===== src/rtl/uart_tx_ctrl.sv =====
// UART transmit controller: frame FSM, LSB-first serializer, parity generator and line mux.
// One bit per CLK; back-to-back frames are accepted in the final stop bit.
module uart_tx_ctrl #(
  parameter int unsigned DATA_WIDTH = 8
) (
  input  logic                  CLK,
  input  logic                  RST,
  input  logic [DATA_WIDTH-1:0] P_DATA,
  input  logic                  DATA_VALID,
  input  logic                  PAR_EN,
  input  logic                  PAR_TYP,
  input  logic                  STOP_2,
  output logic                  DATA_ACK,
  output logic                  TX_OUT,
  output logic                  BUSY
);

  localparam int unsigned CNT_W = $clog2(DATA_WIDTH);
  localparam logic [CNT_W-1:0] LAST_CNT = CNT_W'(DATA_WIDTH - 1);

  if (DATA_WIDTH < 5 || DATA_WIDTH > 9) begin : g_bad_width
    $error("uart_tx_ctrl: DATA_WIDTH must be within 5..9");
  end

  typedef enum logic [2:0] {
    IDLE   = 3'd0,
    START  = 3'd1,
    DATA   = 3'd2,
    PARITY = 3'd3,
    STOP1  = 3'd4,
    STOP2  = 3'd5
  } state_t;

  state_t                state_q, state_d;
  logic [DATA_WIDTH-1:0] shift_q, shift_d;
  logic [CNT_W-1:0]      cnt_q, cnt_d;
  logic                  par_en_q, par_en_d;
  logic                  par_bit_q, par_bit_d;
  logic                  stop2_q, stop2_d;
  logic                  tx_d, busy_d;
  logic                  accept;

  // State, datapath and line registers; reset abandons any frame and idles the line.
  always_ff @(posedge CLK or negedge RST) begin
    if (!RST) begin
      state_q   <= IDLE;
      shift_q   <= '0;
      cnt_q     <= '0;
      par_en_q  <= 1'b0;
      par_bit_q <= 1'b0;
      stop2_q   <= 1'b0;
      TX_OUT    <= 1'b1;
      BUSY      <= 1'b0;
    end else begin
      state_q   <= state_d;
      shift_q   <= shift_d;
      cnt_q     <= cnt_d;
      par_en_q  <= par_en_d;
      par_bit_q <= par_bit_d;
      stop2_q   <= stop2_d;
      TX_OUT    <= tx_d;
      BUSY      <= busy_d;
    end
  end

  // Next state, datapath updates and next line value.
  always_comb begin
    state_d   = state_q;
    shift_d   = shift_q;
    cnt_d     = cnt_q;
    par_en_d  = par_en_q;
    par_bit_d = par_bit_q;
    stop2_d   = stop2_q;
    tx_d      = 1'b1;
    busy_d    = 1'b0;

    accept = DATA_VALID && RST &&
             (state_q == IDLE || state_q == STOP2 || (state_q == STOP1 && !stop2_q));

    case (state_q)
      IDLE:   state_d = IDLE;
      START: begin
        state_d = DATA;
        cnt_d   = '0;
      end
      DATA: begin
        if (cnt_q == LAST_CNT) begin
          state_d = par_en_q ? PARITY : STOP1;
        end else begin
          cnt_d   = cnt_q + CNT_W'(1);
          shift_d = shift_q >> 1;
        end
      end
      PARITY: state_d = STOP1;
      STOP1:  state_d = stop2_q ? STOP2 : IDLE;
      STOP2:  state_d = IDLE;
      default: state_d = IDLE;
    endcase

    // Accept only fires in IDLE or the final stop bit, so it overrides the frame end.
    if (accept) begin
      state_d   = START;
      shift_d   = P_DATA;
      par_en_d  = PAR_EN;
      par_bit_d = (^P_DATA) ^ PAR_TYP;
      stop2_d   = STOP_2;
    end

    case (state_d)
      START:   tx_d = 1'b0;
      DATA:    tx_d = shift_d[0];
      PARITY:  tx_d = par_bit_q;
      default: tx_d = 1'b1;
    endcase

    busy_d   = (state_d != IDLE);
    DATA_ACK = accept;
  end

endmodule


===== config.mk =====
export PLATFORM = ihp-sg13g2
export DESIGN_NAME = uart_tx_ctrl
export DESIGN_NICKNAME = d
export VERILOG_FILES = /design/src/rtl/uart_tx_ctrl.sv
export SDC_FILE = /design/constraint.sdc
export NUM_CORES = 1
export LEC_CHECK = 0
export BUFFER_PORTS_ARGS = -buffer_cell sg13g2_buf_4
export CELL_PAD_IN_SITES_DETAIL_PLACEMENT = 1
export CELL_PAD_IN_SITES_GLOBAL_PLACEMENT = 1
export CORE_MARGIN = 20
export CORE_UTILIZATION = 35
export CTS_CLUSTER_DIAMETER = 120
export DETAILED_ROUTE_END_ITERATION = 10
export PLACE_DENSITY_LB_ADDON = 0.25
export SLEW_MARGIN = 20
export SYNTH_ARGS = -nofsm -noshare
export SYNTH_HDL_FRONTEND = slang
export SYNTH_SLANG_ARGS = --single-unit

===== constraint.sdc =====
create_clock -name CLK -period 3.8 [get_ports CLK]
set_clock_uncertainty 0.05 [all_clocks]
set_input_delay 0.19 -clock CLK [delete_from_list [all_inputs] [get_ports CLK]]
set_output_delay 0.19 -clock CLK [all_outputs]
set_load 0.02 [all_outputs]

---- Word level (Yosys, flattened, before mapping) ----
Index checks and enable logic that the tools add are counted.
Widths: inputs -> output; s select.
word-level totals
  register bits after elaboration ......... 19
  bits in latches ......................... 0
  bits in writable memories ............... 0
  ROM bits ................................ 0
  input bits .............................. 14
  output and inout port bits .............. 3
  word-level logic and storage cells ...... 46
  memories kept ........................... 0
cells by class
  add/subtract/negate cells ............... 1
  multipliers ............................. 0
  divide/modulo/power cells ............... 0
  order comparisons ....................... 0
  equality and inequality tests ........... 11
  shifts and indexed selects .............. 0
  mux-type cells .......................... 11
  bitwise logic cells ..................... 1
  reduce and logical (&&, ||, !) cells .... 13
operators with widths
  kind                 number
  $mux 8               3
  $mux 3               5
  $eq 3x2->1 const B   4
  $pmux 3 s4           1
  $eq 3x3->1 const B   3
  $reduce_xor 8->1     1
  $eq 3x1->1 const B   2
  $pmux 3 s2           1
  $ne 2x2->1 const B   2
  $reduce_and 2->1     2
  $reduce_bool 2->1    2
  $add 3x1->3 const B  1
  $logic_and 1x1->1    3
  $logic_not 3->1      1
  $pmux 1 s3           1
  $reduce_bool 3->1    1
  $logic_or 1x1->1     2
  $logic_not 1->1      1
  $xor 1x1->1          1

---- Depth between registers and ports, before layout ----
  word-level depth ........................ 7
  gate-level depth with buffers ........... 6
  gate-level depth less buffers ........... 5

---- Least setup slack after synthesis ----
Ideal clock, no wire load.
  path type ............................... register -> register
  start ................................... register state_q[2]
  end ..................................... register TX_OUT
  arrival ................................. 1.022 ns
  required time ........................... 3.612 ns
  setup slack ............................. 2.590 ns
  cell stages (with the launch flop) ...... 7
  path buffers ............................ 1
  cells stage by stage .................... dfrbpq_1 buf_16 nand2b_2 nor3_2 mux2_1 or2_1 a221oi_1
between the ends
  longest elaborated chain between the ends .. 7
ends and longest elaborated chain
  item                                                RTL line  RTL
  start: declaration                                  34        state_t state_q, state_d;
  start signal: assignment                            55        state_q <= state_d;
  branches (longest 6 deep; another with $pmux 3 s4)  --
  $pmux 1 s3 *                                        109       case (state_d)
  end signal: assignment                              61        TX_OUT <= tx_d;
  end: declaration                                    14        output logic TX_OUT,
Every way passes the cells marked *. The select of a mux whose other input is x is not followed.
A chain may end at the register's enable or synchronous reset.

---- Worst setup path in the final report ----
  start ................................... register state_q[2]
  end ..................................... register shift_q[6]
between the ends
  longest elaborated chain between the ends .. 6
ends and longest elaborated chain
  item                                                              RTL line  RTL
  $eq 3x3->1 or $logic_not 3->1 (tied branches)                     78        (state_q == IDLE || state_q == STOP2 || (state_q == STOP1 && !stop2_q));
  $logic_or 1x1->1 or $logic_and 1x1->1 (tied branches)             78
  $logic_or 1x1->1                                                  78
  $logic_and 1x1->1                                                 77        accept = DATA_VALID && RST &&
  $ne 2x2->1 (no source line) or $reduce_bool 2->1 (tied branches)  --
  $reduce_and 2->1 (no source line)                                 --
  end signal: assignment                                            56        shift_q <= shift_d;
  end: declaration                                                  35        logic [DATA_WIDTH-1:0] shift_q, shift_d;
Parallel ways exist; a longest one is shown, timed or not.

==> reports/results.env <==
NUMPORTBUFFERS=16
MEASURED_SLEW_AT_THE_WORST_SLEW_CHECK_PIN_NS=0.253
CTS_MAX_LEVEL=2
CRITPATHCAPTURETYPE='flop'
GROUTE.USAGE.OVERALL_PCT=4.04
DATA_ARRIVAL_TIME_OF_THE_CRITICAL_PATH_NS=1.45
POST_CTS.REPAIR.SETUP_BUFFERS=0
POWER.CLOCK.FRACTION_PCT=12.3
NETLIST.AREA_LEADER.SHARE_PCT=51.3
CLOCKBUFFERDEPTH=2
POWER.DENSITY_CELL_AREA_mW_PER_MM2=363
WORST_SKEW_PAIR.LATE_LATENCY_NS=0.19
GRT_FIRST_PASS_WIRELENGTH_UM=5390
SYNTH_CELLS=102
FINAL_REPORT_SETUP_VIOLATION_COUNT=0
NUM_TAP_CELLS=0
TRITONCTS='done'
TIMING.HOLD.WORST.CLASS='in -> reg'
CLOCK_SINKS=19
ROUTED_WL_UM=3280
POSTSYNTHREGISTERBITS=19
SYNTH-SEQ-AREA-SHARE_PCT=51.3
SYNTH_SIMPLE_GATE_AREA_SHARE_PCT=13.7
TIMING_MAX_TRANSITION_VIOLATIONS_FINAL=0
FINAL_HOLD_VIOLATING_ENDPOINTS=0
PLACEMENTROWS=18
NETLIST_AREA_MM2=0.00181
STATIC-LEAKAGE-POWER_nW=171
SYN-NUM-NETS=116
DRTANTENNAVIOLNETS=0
POST_SYNTHESIS_COMPOUND_GATE_AREA_FRACTION_PCT=16.0
TIMING.MAX_CAP.VIOLATIONS=0
FINAL.SETUP.TNS_NS=0
CLOCKROOTBUFFER='buf_4'
CRIT_FANOUT=8
CRITICAL_PATH_REQUIRED_NS=3.80
WORST-SETUP-PATH-TYPE='reg -> reg'
COMB_POWER_SHARE_PCT=30.3
UNREPAIRED_SETUP_ENDPOINTS_AFTER_GLOBAL_ROUTING='no'
DIEAREA_MM2=0.0125
COREAREA_MM2=0.00487
TOTAL_HALF_PERIMETER_WIRELENGTH_AFTER_LEGALIZATION_AND_DETAILED_PLACEMENT_UM=2660
YOSYS_WARNINGS=1
TOTAL_POWER_W=0.000761
CELL_INTERNAL_PWR_W=0.000559
GLOBALROUTEOVERFLOWTOTAL=0
SYNTH_TOP_CELLS_BY_AREA='dfrbpq_1, o21ai_1, xnor2_1, mux2_1, a22oi_1'
DETAIL_ROUTE.FIRST_PASS.ITERATIONS=4
POSTLAYOUTCOREUTIL_PCT=43.0
IOPINCOUNT=17
FIN_CRIT_SH_PCT=38.3
GRT_MAX_DEGREE=9
ANTENNA_CELLS_INSERTED=0
DIE_H_UM=112
SEQ_POWER_SHARE_PCT=57.4
START_KIND='flop'
VIAS=767
DRIVE_GT1_SHARE_PCT=18.8
NETLIST-CELL-TYPE-COUNT=27
CTS_RESIZED=0
DRT_ITER0_DRC=33
MUXSHAREOFSYNTHAREA_PCT=4.00
ROUTED_VIA_DENSITY=5.99
TIMING.SLEW.HEADROOM_PCT=89.9
RUN_STATUS='complete, no violations'
ANTENNA_VIOLATIONS_BEFORE_REPAIR=0
GP_ROUTABILITY_CONGESTION=0.486
CTS.CLK_SLEW.WORST_PATHS_NS=0.04
DESIGN.FINAL.NETS=143
SYNTH_COMB_AREA_LEADER='compound AO/OA/AOI/OAI gates'
CTS_STAGE_HOLD_BUFFER_COUNT=0
SYNTH_LARGEST_AREA_CELL='dfrbpq_1'
GRT_PASS1_VIAS=854
WORST_IR_DROP_VDD_mV=1.43
CTS_MADE_BUFFERS=5
INITIAL_UTILIZATION_PCT=37.3
MAXCLOCKFREQUENCY_MHz=687
NET-SWITCHING-POWER_W=0.000201
FANOUT_VIOLATIONS=0
AREA_GROWTH_PCT=15.4
XOR_XNOR_FRACTION_OF_SYNTH_AREA_PCT=6.40
LAYOUT_MIN_CYCLE_TIME_NS=1.46
POSTSYNTHAREAPERCELL_UM2=17.8
YS_DOMINANT_REG_CELL='dfrbpq_1'
WIRE_PER_INST_UM=25.6
DRT_DRC_VIOLATIONS_LEFT=0
HORIZONTAL_DIE_DIMENSION_UM=112
POWER.SHARE.SWITCHING_PCT=26.5
## Yosys cell counts, types with 2 or more instances
master,number
xor2_1,2
inv_1,11
dfrbpq_1,19
nand2_1,6
nor2_1,4
or2_1,2
a22oi_1,6
nor2b_1,3
a21oi_1,2
a221oi_1,3
nand2b_1,4
mux2_1,4
xnor2_1,6
o21ai_1,15
buf_2,3
## registers in the layout, summed over array words and instances, names as in the netlist
register / cells
par_bit_q: 1
BUSY: 1
cnt_q: 3
state_q: 3
par_en_q: 1
stop2_q: 1
shift_q: 8
TX_OUT: 1
## worst max-delay path, stage by stage, from the launching register on
cell and delay (ns):
dfrbpq_1 0.20, buf_1 0.16, a21o_1 0.16, a21oi_2 0.11, buf_1 0.16, buf_1 0.17, or2_1 0.20, o21ai_1 0.12
## metrics by stage
stage               cells  cell area [µm²]  hold WS, ns  worst slack (ns)
global route          128             2090        0.116              2.22
floorplan             102             1810        0.207              2.59
global placement      122             2020        0.232              2.46
finish                128             2090        0.126              2.34
CTS                   128             2090        0.118              2.33
detailed placement    122             2020        0.232              2.35
## layer usage
layer	wire, µm	global-route usage (%)	up-vias
Metal1	-	-	416
Metal2	1780	10.1	349
Metal3	1490	6.49	2
Metal4	10	0	0
Metal5	0	0	-
## path summary, 6_finish.rpt
check | start | to | slack [ns] | cells past startpoint
max | state_q[2] | shift_q[6] | 2.34 | 7
min | P_DATA[7] | shift_q[7] | 0.13 | 3
max reg2reg | state_q[2] | shift_q[6] | 2.34 | 7
min reg2reg | par_bit_q | TX_OUT | 0.24 | 1
max in group asynchronous | RST | TX_OUT | 3.05 | 3
min in group asynchronous | RST | shift_q[7] | 0.39 | 2
## power groups by stage
stage / Combinational (W) / Clock [W] / Sequential, W
final: 0.000230 / 0.0000938 / 0.000437
after global routing: 0.000260 / 0.000105 / 0.000445
after CTS: 0.000235 / 0.0000967 / 0.000438
after detailed placement: 0.000235 / 0 / 0.000440
after global placement: 0.000228 / 0 / 0.000439
after floorplan: 0.000194 / 0 / 0.000433
## cell type report
cell class / count / area (µm²)
Sequential cell: 19 / 931
Timing Repair Buffer: 25 / 298
Multi-Input combinational cell: 67 / 728
Fill cell: 342 / 2770
Clock inverter: 1 / 5.44
Inverter: 11 / 59.9
Clock buffer: 5 / 72.6
## cell usage in the layout, fill, tap and decap left out
master / instances
a21o_1: 1
a21oi_1: 2
a21oi_2: 1
a221oi_1: 3
a22oi_1: 6
and2_1: 1
and3_1: 1
buf_1: 9
buf_4: 21
dfrbpq_1: 19
inv_1: 12
mux2_1: 4
nand2_1: 6
nand2b_1: 4
nand2b_2: 1
nand3_1: 1
nand3b_1: 1
nand4_1: 1
nor2_1: 4
nor2b_1: 3
nor3_1: 1
nor3_2: 1
o21ai_1: 15
or2_1: 2
xnor2_1: 6
xor2_1: 2
## cells by family after synthesis
group                     count (synthesis)
buffers and inverters                    16
xor gates and xnor gates                  8
muxes                                     4
DFF                                      19
AOI/OAI and AO/OA                        28
and+or+nand+nor                          27
No activity file was read; power rests on OpenSTA's default activity.
